`src/rtl/hack_loader_pkg.sv`:
```
// rtl/hack_loader_pkg.sv - shared types and helpers for the Hack ROM loader
// Purpose: loader FSM state encoding, default frame marker, checksum step.
// Ports: none (package).
package hack_loader_pkg;

  typedef enum logic [2:0] {
    IDLE,
    LEN_HI,
    LEN_LO,
    DATA_HI,
    DATA_LO,
    CHECK,
    DONE,
    ERROR
  } loader_state_t;

  localparam logic [7:0] DEFAULT_SYNC_BYTE = 8'hA5;

  // Modulo-256 running sum of frame bytes after the sync marker.
  function automatic logic [7:0] csum_add(input logic [7:0] acc, input logic [7:0] b);
    return acc + b;
  endfunction

endpackage

```
`src/rtl/hack_rom_loader_if.sv`:
```
// rtl/hack_rom_loader_if.sv - byte stream in and instruction memory write port out
// Purpose: bundles the UART byte strobe and the memory write port.
// Ports (members): rx_data/rx_valid from the UART receiver;
//   wr_en/wr_addr/wr_data to the instruction memory.
// Modports: slave = loader side, master = UART/memory side.
interface hack_rom_loader_if #(
  parameter int ADDR_WIDTH = 12
);
  logic [7:0]            rx_data;
  logic                  rx_valid;
  logic                  wr_en;
  logic [ADDR_WIDTH-1:0] wr_addr;
  logic [15:0]           wr_data;

  modport master (output rx_data, rx_valid, input wr_en, wr_addr, wr_data);
  modport slave  (input rx_data, rx_valid, output wr_en, wr_addr, wr_data);
endinterface

```
`src/rtl/loader_timeout.sv`:
```
// rtl/loader_timeout.sv - inter-byte idle counter for the ROM loader
// Purpose: counts idle cycles while enabled; flags the TIMEOUT_CYCLES-th one.
// Ports: clk, reset (sync, active-high); i_clear restarts the count;
//   i_enable gates counting (count held at 0 when low); o_expired.
module loader_timeout #(
  parameter int TIMEOUT_CYCLES = 10_000_000
) (
  input  logic clk,
  input  logic reset,
  input  logic i_clear,
  input  logic i_enable,
  output logic o_expired
);
  localparam int CW = $clog2(TIMEOUT_CYCLES + 1);

  logic [CW-1:0] r_count;

  always_ff @(posedge clk) begin
    if (reset || i_clear || !i_enable) begin
      r_count <= '0;
    end else if (!o_expired) begin
      r_count <= r_count + CW'(1);
    end
  end

  // r_count holds the idle cycles already completed, so hitting
  // TIMEOUT_CYCLES-1 means the current cycle is the TIMEOUT_CYCLES-th.
  assign o_expired = i_enable && (r_count == CW'(TIMEOUT_CYCLES - 1));
endmodule

```
`src/rtl/hack_rom_loader.sv`:
```
// rtl/hack_rom_loader.sv - UART-fed program loader for the Hack instruction memory
// Purpose: parses SYNC/LEN/words/CSUM frames, writes words to memory,
//   holds the CPU in reset while loading, reports done/error.
// Ports: clk, reset (sync, active-high); bus (slave: rx byte in, write port out);
//   cpu_hold, load_done (sticky), load_error (sticky), word_count.
module hack_rom_loader
  import hack_loader_pkg::*;
#(
  parameter int         ADDR_WIDTH     = 12,
  parameter int         TIMEOUT_CYCLES = 10_000_000,
  parameter logic [7:0] SYNC_BYTE      = DEFAULT_SYNC_BYTE
) (
  input  logic                  clk,
  input  logic                  reset,
  hack_rom_loader_if.slave      bus,
  output logic                  cpu_hold,
  output logic                  load_done,
  output logic                  load_error,
  output logic [ADDR_WIDTH:0]   word_count
);
  // 17 bits so a 16-bit length can be compared against 2**ADDR_WIDTH.
  localparam logic [16:0] CAPACITY = 17'd1 << ADDR_WIDTH;

  loader_state_t         r_state, w_state_nxt;
  logic [15:0]           r_len, w_len_nxt;
  logic [7:0]            r_hi, w_hi_nxt;
  logic [7:0]            r_sum, w_sum_nxt;
  logic [ADDR_WIDTH:0]   r_count, w_count_nxt;
  logic                  r_wr_en, w_wr_en_nxt;
  logic [15:0]           r_wr_data, w_wr_data_nxt;
  logic                  r_hold, w_hold_nxt;
  logic                  r_done, w_done_nxt;
  logic                  r_error, w_error_nxt;
  logic [15:0]           w_len_lo;
  logic                  w_tmo_en;
  logic                  w_expired;

  assign w_len_lo = {r_len[15:8], bus.rx_data};
  assign w_tmo_en = r_state inside {LEN_HI, LEN_LO, DATA_HI, DATA_LO, CHECK};

  loader_timeout #(.TIMEOUT_CYCLES(TIMEOUT_CYCLES)) u_timeout (
    .clk       (clk),
    .reset     (reset),
    .i_clear   (bus.rx_valid),
    .i_enable  (w_tmo_en),
    .o_expired (w_expired)
  );

  always_ff @(posedge clk) begin
    if (reset) begin
      r_state   <= IDLE;
      r_len     <= '0;
      r_hi      <= '0;
      r_sum     <= '0;
      r_count   <= '0;
      r_wr_en   <= 1'b0;
      r_wr_data <= '0;
      r_hold    <= 1'b0;
      r_done    <= 1'b0;
      r_error   <= 1'b0;
    end else begin
      r_state   <= w_state_nxt;
      r_len     <= w_len_nxt;
      r_hi      <= w_hi_nxt;
      r_sum     <= w_sum_nxt;
      r_count   <= w_count_nxt;
      r_wr_en   <= w_wr_en_nxt;
      r_wr_data <= w_wr_data_nxt;
      r_hold    <= w_hold_nxt;
      r_done    <= w_done_nxt;
      r_error   <= w_error_nxt;
    end
  end

  always_comb begin
    w_state_nxt   = r_state;
    w_len_nxt     = r_len;
    w_hi_nxt      = r_hi;
    w_sum_nxt     = r_sum;
    w_count_nxt   = r_count;
    w_wr_en_nxt   = 1'b0;
    w_wr_data_nxt = r_wr_data;
    w_hold_nxt    = r_hold;
    w_done_nxt    = r_done;
    w_error_nxt   = r_error;

    // The word count advances during the write pulse itself, after
    // wr_addr has used the old value.
    if (r_wr_en) w_count_nxt = r_count + (ADDR_WIDTH + 1)'(1);

    case (r_state)
      IDLE: begin
        if (bus.rx_valid && bus.rx_data == SYNC_BYTE) begin
          w_state_nxt = LEN_HI;
          w_done_nxt  = 1'b0;
          w_error_nxt = 1'b0;
          w_count_nxt = '0;
          w_sum_nxt   = '0;
          w_hold_nxt  = 1'b1;
        end
      end
      LEN_HI: begin
        if (bus.rx_valid) begin
          w_len_nxt[15:8] = bus.rx_data;
          w_sum_nxt       = csum_add(r_sum, bus.rx_data);
          w_state_nxt     = LEN_LO;
        end
      end
      LEN_LO: begin
        if (bus.rx_valid) begin
          w_len_nxt[7:0] = bus.rx_data;
          w_sum_nxt      = csum_add(r_sum, bus.rx_data);
          if ({1'b0, w_len_lo} > CAPACITY) w_state_nxt = ERROR;
          else if (w_len_lo == 16'd0)      w_state_nxt = CHECK;
          else                             w_state_nxt = DATA_HI;
        end
      end
      DATA_HI: begin
        if (bus.rx_valid) begin
          w_hi_nxt    = bus.rx_data;
          w_sum_nxt   = csum_add(r_sum, bus.rx_data);
          w_state_nxt = DATA_LO;
        end
      end
      DATA_LO: begin
        if (bus.rx_valid) begin
          w_sum_nxt     = csum_add(r_sum, bus.rx_data);
          w_wr_en_nxt   = 1'b1;
          w_wr_data_nxt = {r_hi, bus.rx_data};
          // r_count is settled here (strobes are >= 2 cycles apart), so
          // r_count+1 is the count after this word.
          if ({1'b0, r_len} == 17'(r_count) + 17'd1) w_state_nxt = CHECK;
          else                                       w_state_nxt = DATA_HI;
        end
      end
      CHECK: begin
        if (bus.rx_valid) begin
          w_state_nxt = (bus.rx_data == r_sum) ? DONE : ERROR;
        end
      end
      DONE: begin
        w_done_nxt  = 1'b1;
        w_hold_nxt  = 1'b0;
        w_state_nxt = IDLE;
      end
      ERROR: begin
        w_error_nxt = 1'b1;
        w_hold_nxt  = 1'b0;
        w_state_nxt = IDLE;
      end
      default: w_state_nxt = IDLE;
    endcase

    // A byte arriving in the expiry cycle takes precedence.
    if (w_tmo_en && w_expired && !bus.rx_valid) w_state_nxt = ERROR;
  end

  assign bus.wr_en   = r_wr_en;
  assign bus.wr_addr = r_count[ADDR_WIDTH-1:0];
  assign bus.wr_data = r_wr_data;
  assign cpu_hold    = r_hold;
  assign load_done   = r_done;
  assign load_error  = r_error;
  assign word_count  = r_count;
endmodule
```
`src/flat_wrapper.sv`:
```
// flat-port wrapper written by rule: the top's interface ports become plain ports
module hack_rom_loader_flat import hack_loader_pkg::*;
#(
  parameter int         ADDR_WIDTH     = 12,
  parameter int         TIMEOUT_CYCLES = 10_000_000,
  parameter logic [7:0] SYNC_BYTE      = DEFAULT_SYNC_BYTE
)
  (clk, reset, cpu_hold, load_done, load_error, word_count, bus_rx_data, bus_rx_valid, bus_wr_en, bus_wr_addr, bus_wr_data);
  hack_rom_loader_if #(.ADDR_WIDTH(ADDR_WIDTH)) bus_i ();
  input  logic clk;
  input  logic reset;
  output logic cpu_hold;
  output logic load_done;
  output logic load_error;
  output logic [ADDR_WIDTH:0] word_count;
  input wire logic [$bits(bus_i.rx_data)-1:0] bus_rx_data;
  input wire logic [$bits(bus_i.rx_valid)-1:0] bus_rx_valid;
  output wire logic [$bits(bus_i.wr_en)-1:0] bus_wr_en;
  output wire logic [$bits(bus_i.wr_addr)-1:0] bus_wr_addr;
  output wire logic [$bits(bus_i.wr_data)-1:0] bus_wr_data;
  assign bus_i.rx_data = bus_rx_data;
  assign bus_i.rx_valid = bus_rx_valid;
  assign bus_wr_en = bus_i.wr_en;
  assign bus_wr_addr = bus_i.wr_addr;
  assign bus_wr_data = bus_i.wr_data;
  hack_rom_loader #(.ADDR_WIDTH(ADDR_WIDTH), .TIMEOUT_CYCLES(TIMEOUT_CYCLES), .SYNC_BYTE(SYNC_BYTE)) u_core (.clk(clk), .reset(reset), .bus(bus_i), .cpu_hold(cpu_hold), .load_done(load_done), .load_error(load_error), .word_count(word_count));
endmodule
```
`config.mk`:
```
export PLATFORM = asap7
export DESIGN_NAME = hack_rom_loader_flat
export DESIGN_NICKNAME = d
export VERILOG_FILES = /design/src/rtl/hack_loader_pkg.sv /design/src/rtl/hack_rom_loader_if.sv /design/src/rtl/loader_timeout.sv /design/src/rtl/hack_rom_loader.sv /design/src/flat_wrapper.sv
export SDC_FILE = /design/constraint.sdc
export NUM_CORES = 1
export LEC_CHECK = 0
export ABC_CLOCK_PERIOD_IN_PS = 930
export CELL_PAD_IN_SITES_DETAIL_PLACEMENT = 0
export CELL_PAD_IN_SITES_GLOBAL_PLACEMENT = 1
export CORE_MARGIN = 1
export CORE_UTILIZATION = 54
export CORNER = TC
export CTS_CLUSTER_SIZE = 8
export DETAILED_ROUTE_END_ITERATION = 12
export DONT_BUFFER_PORTS = 1
export GPL_TIMING_DRIVEN = 0
export PLACE_DENSITY_LB_ADDON = 0.1
export SLEW_MARGIN = 30
export SYNTH_ARGS = -nofsm -noshare
export SYNTH_HDL_FRONTEND = slang
export SYNTH_SLANG_ARGS = --single-unit
```
`constraint.sdc`:
```
# times in ps, capacitances in fF
create_clock -name clk -period 930 [get_ports clk]
set_clock_uncertainty 10 [all_clocks]
set_input_delay 46.5 -clock clk [delete_from_list [all_inputs] [get_ports clk]]
set_output_delay 46.5 -clock clk [all_outputs]
set_load 10 [all_outputs]
```
; Word-level counts from Yosys, hierarchy flattened
; Cells that the tools add are included.
[word_totals]
register_bits = 92
output_inout_bits = 45
[classes]
magnitude_cmp = 1
n_eq_ne = 19
n_addsub = 4
reduce_logical = 27
n_bitwise = 1
n_mux = 24
[ops]
columns = operator, n
row1 = 13-bit two-way mux, 3
row2 = 3-bit two-way mux, 10
row3 = "24-bit by 1-bit adder with 24-bit output, second input constant", 1
row4 = "24-bit == test, second input constant", 1
row5 = 3-bit one-hot mux with 7 select lines, 1
row6 = 16-bit by 17-bit == test with 1-bit output, 1
row7 = "16-bit by 13-bit greater-than comparator with 1-bit output, second input constant", 1
row8 = 16-bit zero test, 1
row9 = 8-bit two-way mux, 2
row10 = 8-bit one-hot mux with 2 select lines, 1
row11 = "3-bit inequality test, second input constant", 5
row12 = "13-bit by 1-bit adder with 14-bit output, second input constant", 1
row13 = 2-bit AND reduction, 7
row14 = "13-bit by 1-bit adder with 13-bit output, second input constant", 1
row15 = "3-bit == test, second input constant", 4
row16 = 8-bit adder, 1
row17 = 8-bit == test, 1
row18 = "8-bit == test, second input constant", 1
row19 = 2-bit nonzero test, 4
row20 = "3-bit by 2-bit == test with 1-bit output, second input constant", 2
row21 = 1-bit one-hot mux with 2 select lines, 3
row22 = 6-bit AND reduction, 1
row23 = 5-bit nonzero test, 1
row24 = 1-bit logical AND, 4
row25 = other kinds (11), 18

; Depth between registers and ports, before layout
; Gate-level depths: netlist of the first run.
[logic_depth]
depth_word = 7
mapped_depth = 14
ltp_nobuf = 13

; Hierarchy
; Synthesis of the first run repeated with hierarchy kept, for this count alone.
[hier_totals]
cells_unflattened = 589
hier_area_um2 = 75.306
[by_module_without_submodules]
columns = module, seq_area_each_um2, instances, cells_each, area_each_um2
row1 = hack_rom_loader, 19.829, 1, 468, 58.743
row2 = loader_timeout, 6.998, 1, 121, 16.563

; Worst setup path before layout of the first run
; OpenSTA, ideal clock, no wires.
[synth_timing]
path_kind = in2reg
startpoint = input port bus_rx_data[0]
endpoint = register u_core.r_sum[7]
path_stages = 13
slack_ps = 492.5
n_path_buf = 1
t_arrival_ps = 405.9
cell_sequence = BUFx2 INVx1 OR2x2 FAx1 FAx1 MAJx2 INVx1 MAJx2 FAx1 FAx1 XNOR2x2 OR3x1 AOI21x1
[synth_between]
elab_chain_cells = 4
elab_cells_between_ends = 7
classes_between = add/sub: 1 / eq/ne: 2 / mux: 2 / reduce/logical: 2
[synth_rtl]
columns = element, line
row1 = from (decl), flat_wrapper.sv:16  ; input wire logic [$bits(bus_i.rx_data)-1:0] bus_rx_data;
row2 = "parallel branches: the longest is 4 deep, another holds 8-bit adder", -
row3 = to (signal assigned), hack_rom_loader.sv:65  ; r_sum <= w_sum_nxt;
row4 = to (decl), hack_rom_loader.sv:27  ; logic [7:0] r_sum, w_sum_nxt;
; Several ways; the timed one is not identified. The select of a mux whose other input is x is not followed.
; A chain may end at the register's enable or synchronous reset.

; Final worst setup path of the first run
[layout_timing]
startpoint = register u_core.r_sum[0]
endpoint = register u_core.r_sum[7]
[layout_between]
elab_chain_cells = 3
[layout_rtl]
columns = element, line
row1 = 8-bit adder, hack_loader_pkg.sv:21  ; return acc + b;
row2 = 8-bit two-way mux, -
row3 = 8-bit one-hot mux with 2 select lines, hack_rom_loader.sv:91  ; case (r_state)
; No other way between the ends. The select of a mux whose other input is x is not followed.

==> summary.md, run 1 <==
| Metric | Value |
|---|---|
| Vias | 4732 |
| Syn_nets | between 500 and 600 |
| CTS tree | built |
| Compound-Gate Fraction of Synth Area | 0.152 |
| Bufs on Longest Clock Path | 2 |
| Seq/Total Area, Yosys | 0.379 |
| Die span in y | about 13 um |
| Dpl hpwl | 942 um |
| Core ar. | 129 sq um |
| Global-route usage over all layers | 0.0894 |
| Post-synthesis xor/xnor area fraction | 0.0931 |
| Sink Count | a little over 90 |
| Vias per cell | 7.12 |
| Clock Root Buffer | BUFx4 |
| Antenna-violating nets left | 0 |
| Initial Util | 0.548 |
| Diode count | 0 |
| Overflow after GRT | 0 |
| CTS H-tree depth | 3 |
| CP Data Required Time | between 900 and 1000 ps |
| Worst hold path depth | 3 |
| Relative slew slack | 0.633 |
| Port bufs | 0 |
| Final wirelength | ~1300 um |
| Worst hold slack | 2.39 ps |
| Vias in the first global route | 4410 |
| Worst-path clk slew | 27 ps |
| Post_cts resized | 0 |
| Largest family of logic cells by synthesized area | simple AND/OR/NAND/NOR gates |
| PD cells | 4970 nW/um^2 |
| Cells after synthesis | 561 |
| Fillers | 733 |
| Setup TNS | 0 ps |
| P&R area growth vs syn | 6.18% |
| Site Rows | 42 |
| Worst Setup Path Type | flip-flop to flip-flop |
| IO Count | 56 |
| # nets final | 592 |
| Width of the die | approximately 13 um |
| Adder-cell share of the synthesized area | 0.0171 |
| Worst skew pair latency | 66 ps |
| Die area | approximately 180 sq um |
| Fmax | roughly 2300 MHz |
| Starting DRC count in detailed routing | about 150 |
| RSZ-0062 raised after global routing | false |
| Area of the multi-input gates | approximately 37 sq um |
| Share of cells above drive strength 1 | 0.341 |
| Tightest Hold Check Type | primary input to flip-flop |
| Data arrival, critical path | ~470 ps |
| Most frequent cells in the layout | DFFHQNx1, INVx1, NAND2x1 |
| Synth Register Bits | 92 |
| Fin crit share | 0.463 |
| Max-Cap Viols | 0 |
| Simple-gate area share of the yosys netlist | 0.265 |
| Num CTS Buffers | 9 |
| Crit Path Max Fanout | 4 |
| Distinct cells, synth | 31 |
| Slew at the pin with the worst max-slew slack | about 120 ps |
| Crit end category | flip-flop |
| Reg2Reg Depth | 11 |
| Largest net degree at the start of global routing | 16 |
| Pleak | between 0.07 and 0.08 uW |
| Cts hold-fix bufs | 4 |
| Warning count from the yosys run | 1 |
| Syn Area/Cell | about 0.13 sq um |
| DR pass1 iterations | 4 |
| Status | completed |
| Commonest non-fill, non-tap cell in the layout | DFFHQNx1 |
| DRC violations left | 0 |
| Global-route wire length before repair | 2080 um |
| Sequential Area | between 20 and 30 sq um |
| Max Slew Vio Count | 0 |
| Syn Std Cell Area | between 70 and 80 sq um |
| Maximum VDD drop | just over 2000 uV |
| Final Hold Vio Count | 0 |
| # setup viols final | 0 |
| Post-CTS setup buffer count | 0 |
| Placer Congestion | between 0.5 and 0.6 |
| Post-DR wirelength/cell | around 1.9 um |
| Final min period | 430 ps |
| CP startpoint kind | flip-flop |
-- metrics by stage --
| step | cell area, sq um | cells | power, uW | utilization | setup WS [ps] |
|---|---|---|---|---|---|
| global route | 75.2 | 665 | 386 | 0.582 | 482 |
| global placement | 73.2 | 645 | 311 | 0.567 | 467 |
| CTS | 75.1 | 664 | 375 | 0.581 | 495 |
| finish | 75.2 | 665 | 374 | 0.582 | 500 |
| floorplan | 70.8 | 561 | 299 | - | 492 |
| detailed placement | 73.2 | 645 | 312 | 0.567 | 463 |
-- where the power goes --
part / internal (uW) / switching [uW] / total (uW)
clock: 24.8 / 41.4 / 66.2
combinational: 63.8 / 85.6 / 149
sequential: 145 / 12.6 / 158
-- cell usage after synthesis --
library cell | n | area (sq um)
XNOR2x1 | 1 | 0.175
AND3x1 | 33 | 2.89
BUFx2 | 45 | 3.28
INVx1 | 77 | 3.37
OA21x2 | 14 | 1.43
AOI21x1 | 12 | 1.40
AO221x1 | 1 | 0.146
AO32x1 | 3 | 0.350
OAI21x1 | 10 | 1.17
NOR2x1 | 16 | 1.40
AND2x4 | 1 | 0.146
NOR3x1 | 2 | 0.321
XOR2x2 | 15 | 2.41
OA211x2 | 44 | 5.13
AO21x1 | 9 | 0.787
OR3x1 | 26 | 2.27
OR5x1 | 2 | 0.233
OR3x2 | 1 | 0.102
MAJx2 | 3 | 0.394
AOI221x1 | 1 | 0.204
NAND3x1 | 1 | 0.160
OR4x1 | 17 | 1.74
FAx1 | 4 | 0.816
AND4x1 | 7 | 0.714
OA22x2 | 1 | 0.146
NAND2x1 | 62 | 5.42
AND2x2 | 13 | 1.14
XNOR2x2 | 25 | 4.01
DFFHQNx1 | 92 | 26.8
OR2x2 | 16 | 1.40
AND5x1 | 7 | 0.816
-- critical path: stages (launching register included) --
cell and delay, ps:
DFFHQNx1 69, OR2x2 35, FAx1 35, FAx1 41, MAJx2 39, INVx1 11, MAJx2 27, FAx1 28
FAx1 33, XNOR2x2 44, OR3x1 32, AOI21x1 12
-- state kept, by name, summed over array words and instances (netlist names) --
| register | flops |
|---|---|
| u_core.load_error | 1 |
| u_core.r_hi | 8 |
| u_core.cpu_hold | 1 |
| u_core.bus.wr_en | 1 |
| u_core.load_done | 1 |
| u_core.r_sum | 8 |
| u_core.bus.wr_data | 16 |
| u_core.r_len | 16 |
| u_core.r_state | 3 |
| u_core.u_timeout.r_count | 24 |
| u_core.word_count | 13 |
-- routing by layer --
metal,GRT usage,vias up,routed length (um),share of wire
M3,0.170,214,605,0.47
M6,0,0,0,0
M2,0.211,2585,544,0.42
M5,0.0343,0,55,0.042
M1,-,1876,-,-
M7,0,-,0,0
M4,0.0222,57,89,0.069
-- cells by family after synthesis --
kind of cell             after synthesis
AND/OR/NAND/NOR                      204
buffers and inverters                122
AO/OA/AOI/OAI                         95
adder cells (fa/ha/maj)                7
flip-flops                            92
XOR/XNOR                              41
-- worst paths after layout --
path	from	end	slack [ps]
setup / recovery	u_core.r_sum[0]$_SDFFE_PP0P_	u_core.r_sum[7]$_SDFFE_PP0P_	500
hold / removal	bus_rx_data[5]	u_core.r_sum[5]$_SDFFE_PP0P_	2
setup reg to reg	u_core.r_sum[0]$_SDFFE_PP0P_	u_core.r_sum[7]$_SDFFE_PP0P_	500
hold reg to reg	u_core.u_timeout.r_count[14]$_SDFFE_PP0N_	u_core.u_timeout.r_count[14]$_SDFFE_PP0N_	58
-- final cells by class --
| cell class | instances | area share |
|---|---|---|
| plain buffers | 45 | 0.0436 |
| clock buffers | 10 | 0.0149 |
| clock inverters | 5 | 0.00582 |
| inverters | 77 | 0.0448 |
| multi-input cells | 347 | 0.496 |
| flip-flops and latches | 92 | 0.357 |
| well taps | 84 | 0.0326 |
| repair buffers | 5 | 0.00485 |
Note: power is estimated with default switching activity, not from simulation.
==> run 2, diff against run 1 <==
--- a/config.mk
+++ b/config.mk
@@ -5,11 +5,11 @@
 export SDC_FILE = /design/constraint.sdc
 export NUM_CORES = 1
 export LEC_CHECK = 0
-export ABC_CLOCK_PERIOD_IN_PS = 930
+export ABC_CLOCK_PERIOD_IN_PS = 440
 export CELL_PAD_IN_SITES_DETAIL_PLACEMENT = 0
 export CELL_PAD_IN_SITES_GLOBAL_PLACEMENT = 1
 export CORE_MARGIN = 1
-export CORE_UTILIZATION = 54
+export CORE_UTILIZATION = 50
 export CORNER = TC
 export CTS_CLUSTER_SIZE = 8
 export DETAILED_ROUTE_END_ITERATION = 12
==> constraint.sdc (replaced) <==
# times in ps, capacitances in fF
create_clock -name clk -period 440 [get_ports clk]
set_clock_uncertainty 10 [all_clocks]
set_input_delay 22 -clock clk [delete_from_list [all_inputs] [get_ports clk]]
set_output_delay 22 -clock clk [all_outputs]
set_load 10 [all_outputs]
==> summary.md, run 2 (synthesized netlist as in run 1, its figures left out) <==
| Metric | Value |
|---|---|
| Status | completed |
| CTS tree | built |
| DRC violations left | 0 (unchanged) |
| Post_cts resized | 0 (unchanged) |
| Num CTS Buffers | 9 (unchanged) |
| Data arrival, critical path | 472 ps (about the same) |
| Worst hold path depth | 3 (unchanged) |
| Register share of total power | 0.406 (-0.017) |
| PD cells | 10600 nW/um^2 (+110%) |
| Wl on M2 | 561 um (+3.1%) |
| Port bufs | 0 (unchanged) |
| Site Rows | 43 (+2.4%) |
| Die span in y | 13.9 um (+3.3%) |
| M4 Routed Length | 105 um (+18%) |
| Post-DR wirelength/cell | 1.94 um (-0.15%) |
| Core ar. | 137 sq um (+6.3%) |
| RSZ-0062 raised after global routing | false |
| CTS H-tree depth | 3 (unchanged) |
| CP Data Required Time | 486 ps (-486 ps) |
| Antenna-violating nets left | 0 (unchanged) |
| Diode count | 0 (unchanged) |
| Reg2Reg Depth | 11 (unchanged) |
| Max-Cap Viols | 0 (unchanged) |
| Starting DRC count in detailed routing | 120 (-17%) |
| Initial Util | 0.516 (-0.0323) |
| # nets final | 609 (+2.9%) |
| Pleak | 0.0728 uW (+3.0%) |
| Die area | 193 sq um (+6.8%) |
| Final wirelength | 1330 um (+2.9%) |
| # setup viols final | 0 (unchanged) |
| Final min period | 426 ps (-4.60 ps) |
| Commonest non-fill, non-tap cell in the layout | DFFHQNx1 |
| Biggest register | u_core.u_timeout.r_count |
| Share of cells above drive strength 1 | 0.361 (+0.0198) |
| Dpl hpwl | 943 um (+0.14%) |
| DR pass1 iterations | 6 (+2) |
| Final Hold Vio Count | 0 (unchanged) |
| Tightest Hold Check Type | primary input to flip-flop |
| R2R Path Start | u_core.r_sum[0]$_SDFFE_PP0P_ |
| Worst-path clk slew | 30 ps (+2 ps) |
| Worst skew pair latency | 67 ps (about the same) |
| Crit Path Max Fanout | 4 (unchanged) |
| Clock Root Buffer | BUFx4 |
| Vias per cell | 6.95 (-2.3%) |
| Fmax | 2350 MHz (+1.1%) |
| Clock share of power | 0.204 (+0.027) |
| Flop2flop setup slack | 14 ps (-485 ps) |
| Maximum VDD drop | 4180 uV (+110%) |
| Reg2reg end | u_core.r_sum[7]$_SDFFE_PP0P_ |
| Vias | 4764 (+0.68%) |
| IO Count | 56 (unchanged) |
| Max Slew Vio Count | 0 (unchanged) |
| Total Power | 822 uW (+120%) |
| Most frequent cells in the layout | DFFHQNx1, INVx1, BUFx2 |
| Post-CTS setup buffer count | 0 (unchanged) |
| Fin crit share | 0.968 (+0.505) |
| WHS Endpoint | u_core.bus.wr_data[2]$_SDFFE_PP0P_ |
| Util after Layout | 0.563 (-0.0186) |
| Relative slew slack | 0.628 (-0.00516) |
| P&R area growth vs syn | 9.23% |
| Placer Congestion | 0.526 (-0.19%) |
| Number of flip-flops in the largest register | 24 (unchanged) |
| Worst Setup Path Type | flip-flop to flip-flop |
| Detail Route M3 WL | 623 um (+3.0%) |
| Global-route wire length before repair | 2100 um (+1.2%) |
| Width of the die | 13.9 um (+3.3%) |
| CP startpoint kind | flip-flop |
| Slew at the pin with the worst max-slew slack | 119 ps (+1.65 ps) |
| Vias in the first global route | 4368 (-0.95%) |
| Largest net degree at the start of global routing | 17 (+1) |
| Beginning of the worst hold path | bus_rx_data[2] |
| Crit end category | flip-flop |
| Global-route usage over all layers | 0.0851 (-0.00423) |
| Int Power | 520 uW (+120%) |
| Psw | 302 uW (+120%) |
| Net Sw Frac | 0.367 (-0.00630) |
| Sink Count | 92 (unchanged) |
| Bufs on Longest Clock Path | 2 (unchanged) |
| Overflow after GRT | 0 (unchanged) |
| Comb pwr share | 0.391 (-0.009) |
[run 2: cell types whose count changed in the layout (fill, tap and decap cells not counted)]
| cell | delta |
|---|---|
| BUFx24 | +1 |
| INVx6 | -1 |
| INVx5 | -1 |
| BUFx2 | +17 |
| CKINVDCx5p33 | +2 |
[run 2: power groups by stage]
stage	Sequential (uW)	Combinational, uW	Clock, uW
2_1_floorplan	342	289	0
3_3_place_gp	345	313	0
3_5_place_dp	345	315	0
4_1_cts	334	322	169
5_1_grt	336	336	176
6_report	334	321	167
[run 2: worst max-delay path, cell delays in order (launching register included)]
cell,delay [ps]
DFFHQNx1,69
OR2x2,35
FAx1,33
FAx1,39
MAJx2,39
INVx1,11
MAJx2,27
FAx1,28
FAx1,34
XNOR2x2,44
OR3x1,32
AOI21x1,13
[run 2: per-layer routing]
layer,part of all wire,global-route usage
M2,0.42,0.206
M3,0.47,0.162
M4,0.079,0.0226
M5,0.032,0.0270
M6,0,0
M7,0,0
[run 2: what timing repair did]
action | 4_1_cts | 5_1_grt
hold buffers | 20 | 2
endpoints found under the setup margin | 0 | 1
hold endpoints to repair | 45 | 5
[run 2: final cells by class]
| class | instances | area [sq um] |
|---|---|---|
| flip-flops and latches | 92 | 26.8 |
| inverters | 77 | 3.37 |
| clock buffers | 11 | 1.56 |
| well taps | 86 | 2.51 |
| clock inverters | 5 | 0.860 |
| repair buffers | 22 | 1.60 |
| plain buffers | 45 | 3.28 |
| fillers | 734 | 60.0 |
| multi-input cells | 347 | 37.3 |
[run 2: how the worst max path moves through the flow]
stage	to	slack, ps	depth (start not counted)	startpoint
detailed placement	u_core.r_sum[7]$_SDFFE_PP0P_	-2	13	bus_rx_data[0]
finish	u_core.r_sum[7]$_SDFFE_PP0P_	14	11	u_core.r_sum[0]$_SDFFE_PP0P_
CTS	u_core.r_sum[7]$_SDFFE_PP0P_	4	11	u_core.r_sum[0]$_SDFFE_PP0P_
global placement	u_core.r_sum[7]$_SDFFE_PP0P_	2	13	bus_rx_data[0]
floorplan	u_core.r_sum[7]$_SDFFE_PP0P_	26	11	u_core.r_sum[0]$_SDFFE_PP0P_
global route	u_core.r_sum[7]$_SDFFE_PP0P_	0.5	11	u_core.r_sum[0]$_SDFFE_PP0P_
[run 2: through the flow]
stage | hold WS, ps | std cells | cell area (sq um) | worst slack, ps | TNS, ps
2_1_floorplan | 31.4 | 561 | 70.8 | 26.1 | 0
3_3_place_gp | 32.1 | 647 | 73.3 | 1.94 | 0
3_5_place_dp | 32.3 | 647 | 73.3 | -2.43 | -2.43
4_1_cts | 1.21 | 683 | 77.2 | 4.37 | 0
5_1_grt | 1.43 | 685 | 77.3 | 0.484 | 0
6_report | 6.22 | 685 | 77.3 | 14.3 | 0
==> run 3, diff against run 2 <==
--- a/config.mk
+++ b/config.mk
@@ -8,6 +8,7 @@
 export ABC_CLOCK_PERIOD_IN_PS = 440
 export CELL_PAD_IN_SITES_DETAIL_PLACEMENT = 0
 export CELL_PAD_IN_SITES_GLOBAL_PLACEMENT = 1
+export CORE_ASPECT_RATIO = 1.5
 export CORE_MARGIN = 1
 export CORE_UTILIZATION = 50
 export CORNER = TC
==> summary.md, run 3 (synthesized netlist as in run 1, its figures left out) <==
| Metric | Value |
|---|---|
| # nets final | 607 (-0.33%) |
| Fillers | 763 (+4.0%) |
| CP top delay family | adder cells |
| Die span in y | 16.6 um (+19%) |
| DR pass1 iterations | 5 (-1) |
| Fin cells | 703 (+2.6%) |
| Data arrival, critical path | 465 ps (-7 ps) |
| Placer Congestion | 0.530 (+0.78%) |
| Final wirelength | 1340 um (+0.45%) |
| Fmax | 2370 MHz (+0.95%) |
| Final min period | 422 ps (-4.00 ps) |
| Beginning of the worst hold path | bus_rx_data[6] |
| Overflow after GRT | 0 (unchanged) |
| Most frequent cells in the layout | DFFHQNx1, INVx1, BUFx2 |
| Buf+Inv Stages, Crit Path | 1 (unchanged) |
| Slew at the pin with the worst max-slew slack | 117 ps (-1.89 ps) |
| Maximum VDD drop | 3090 uV (-26%) |
| Crit path cell chain | OR2x2, FAx1, FAx1, MAJx2, INVx1, MAJx2, FAx1, FAx1, XNOR2x2, OR3x1, AOI21x1 |
| DP Cell Count | 667 (+3.1%) |
| Antenna-violating nets left | 0 (unchanged) |
| Status | completed |
| Tightest Hold Check Type | primary input to flip-flop |
| Global-route usage over all layers | 0.0853 (+0.000193) |
| Reg2reg end | u_core.r_sum[7]$_SDFFE_PP0P_ |
| Largest net degree at the start of global routing | 17 (unchanged) |
| Relative slew slack | 0.634 (+0.00590) |
| Vias in the first global route | 4477 (+2.5%) |
| Crit-path slowest cell | DFFHQNx1 |
| Worst Setup Path Type | flip-flop to flip-flop |
| Core ar. | 138 sq um (+0.74%) |
| Crit end category | flip-flop |
| Number of flip-flops in the largest register | 24 (unchanged) |
| Max-Cap Viols | 0 (unchanged) |
| CTS H-tree depth | 3 (unchanged) |
| Vias | 4726 (-0.80%) |
| Worst-path clk slew | 28 ps (about the same) |
| Worst hold path depth | 3 (unchanged) |
| PD cells | 10800 nW/um^2 (+1.5%) |
| Initial Util | 0.512 (-0.00380) |
| Diode count | 0 (unchanged) |
| Worst hold slack | 2.55 ps (-3.67 ps) |
| CP startpoint kind | flip-flop |
| Post_cts resized | 0 (unchanged) |
| Site Rows | 53 (+23%) |
| P&R area growth vs syn | 9.97% |
| IO Count | 56 (unchanged) |
| Die area | 194 sq um (+0.50%) |
| CTS tree | built |
| Max Slew Vio Count | 0 (unchanged) |
| Vias per cell | 6.72 (-3.3%) |
| DRC violations left | 0 (unchanged) |
| Port bufs | 0 (unchanged) |
| Reg2Reg Depth | 11 (unchanged) |
| Pleak | 0.0732 uW (+0.51%) |
| Detail Route M3 WL | 711 um (+14%) |
| Worst skew pair latency | 67 ps (about the same) |
| Num CTS Buffers | 9 (unchanged) |
| Share of cells above drive strength 1 | 0.358 (-0.00214) |
| Global-route wire length before repair | 2160 um (+2.6%) |
| M4 Routed Length | 82 um (-22%) |
| Crit Path Max Fanout | 4 (unchanged) |
| Fin crit share | 0.958 (-0.00910) |
| # setup viols final | 0 (unchanged) |
| Sink Count | 92 (unchanged) |
| Worst Setup Slack, final | 18.3 ps (+4.00 ps) |
| Bufs on Longest Clock Path | 2 (unchanged) |
| Commonest non-fill, non-tap cell in the layout | DFFHQNx1 |
| Wl on M2 | 510 um (-9.1%) |
| WHS Endpoint | u_core.r_len[14]$_SDFFE_PP0P_ |
| R2R Path Start | u_core.r_sum[0]$_SDFFE_PP0P_ |
| Setup TNS | 0 ps (unchanged) |
| CP Data Required Time | 483 ps (-3 ps) |
| Width of the die | 11.7 um (-16%) |
| Flop2flop setup slack | 18 ps (+4 ps) |
| Util after Layout | 0.563 (about the same) |
| Dpl hpwl | 972 um (+3.1%) |
| RSZ-0062 raised after global routing | false |
| Biggest register | u_core.u_timeout.r_count |
| Slowest stage delay, CP | 69 ps (about the same) |
| Post-Place Worst Slack | 2.27 ps (+4.70 ps) |
| Crit-path most repeated cell | FAx1 |
| Final Hold Vio Count | 0 (unchanged) |
| Clock Root Buffer | BUFx4 |
| Post-DR wirelength/cell | 1.90 um (-2.1%) |
| Starting DRC count in detailed routing | 97 (-19%) |
-- run 3: cell types whose count changed in the layout (fill, tap and decap cells not counted), sizes merged --
cell     change
BUF          -1
CKINVDC      -1
-- run 3: what timing repair did --
item                       CTS  global route
setup endpoints to repair    0             1
hold buffers                20             0
setup buffers                0             0
hold endpoints to repair    45             0
-- run 3: area by class of cell --
type	count	area (sq um)	area share
clock buffer	12	1.91	0.0245
tap	106	3.09	0.0397
multi-input combinational	347	37.3	0.479
inverter	77	3.37	0.0433
sequential	92	26.8	0.345
timing repair buffer	20	1.46	0.0187
clock inverter	4	0.598	0.00768
buffer	45	3.28	0.0421
-- run 3: worst reg2reg max path: cells and delay by family, from the launching register on --
family / cells / stage delay (ps)
AND/OR/NAND/NOR: 2 / 67
XOR/XNOR: 1 / 44
AO/OA/AOI/OAI: 1 / 13
buffers and inverters: 1 / 12
flip-flops: 1 / 69
adder cells (fa/ha/maj): 6 / 195
-- run 3: per-stage QoR --
stage / instance area (sq um) / total power [uW]
finish: 77.8 / 840
CTS: 77.8 / 842
floorplan: 70.8 / 631
global route: 77.8 / 866
detailed placement: 73.9 / 662
global placement: 73.9 / 659
-- run 3: worst max path at each step --
stage	startpoint	endpoint	slack, ps	cells after the start
after floorplan	u_core.r_sum[0]$_SDFFE_PP0P_	u_core.r_sum[7]$_SDFFE_PP0P_	26	11
after global placement	bus_rx_data[0]	u_core.r_sum[7]$_SDFFE_PP0P_	3	13
after detailed placement	bus_rx_data[0]	u_core.r_sum[7]$_SDFFE_PP0P_	2	13
after CTS	u_core.r_sum[0]$_SDFFE_PP0P_	u_core.r_sum[7]$_SDFFE_PP0P_	9	11
after global routing	u_core.r_sum[0]$_SDFFE_PP0P_	u_core.r_sum[7]$_SDFFE_PP0P_	0.5	11
final	u_core.r_sum[0]$_SDFFE_PP0P_	u_core.r_sum[7]$_SDFFE_PP0P_	18	11
-- run 3: power breakdown --
group          internal (uW)  switching (uW)  leakage (uW)
logic                    138             185        0.0499
clock network           91.7            92.9       0.00312
registers                307            26.1        0.0202
total                    537             304        0.0732
-- run 3: layer usage --
layer  vias to the layer above  track usage  part of all wire
M3                         166        0.184              0.53
M1                        1908            -                 -
M7                           -            0                 0
M5                           0       0.0211             0.025
M6                           0            0                 0
M4                          42       0.0226             0.061
M2                        2610        0.185              0.38
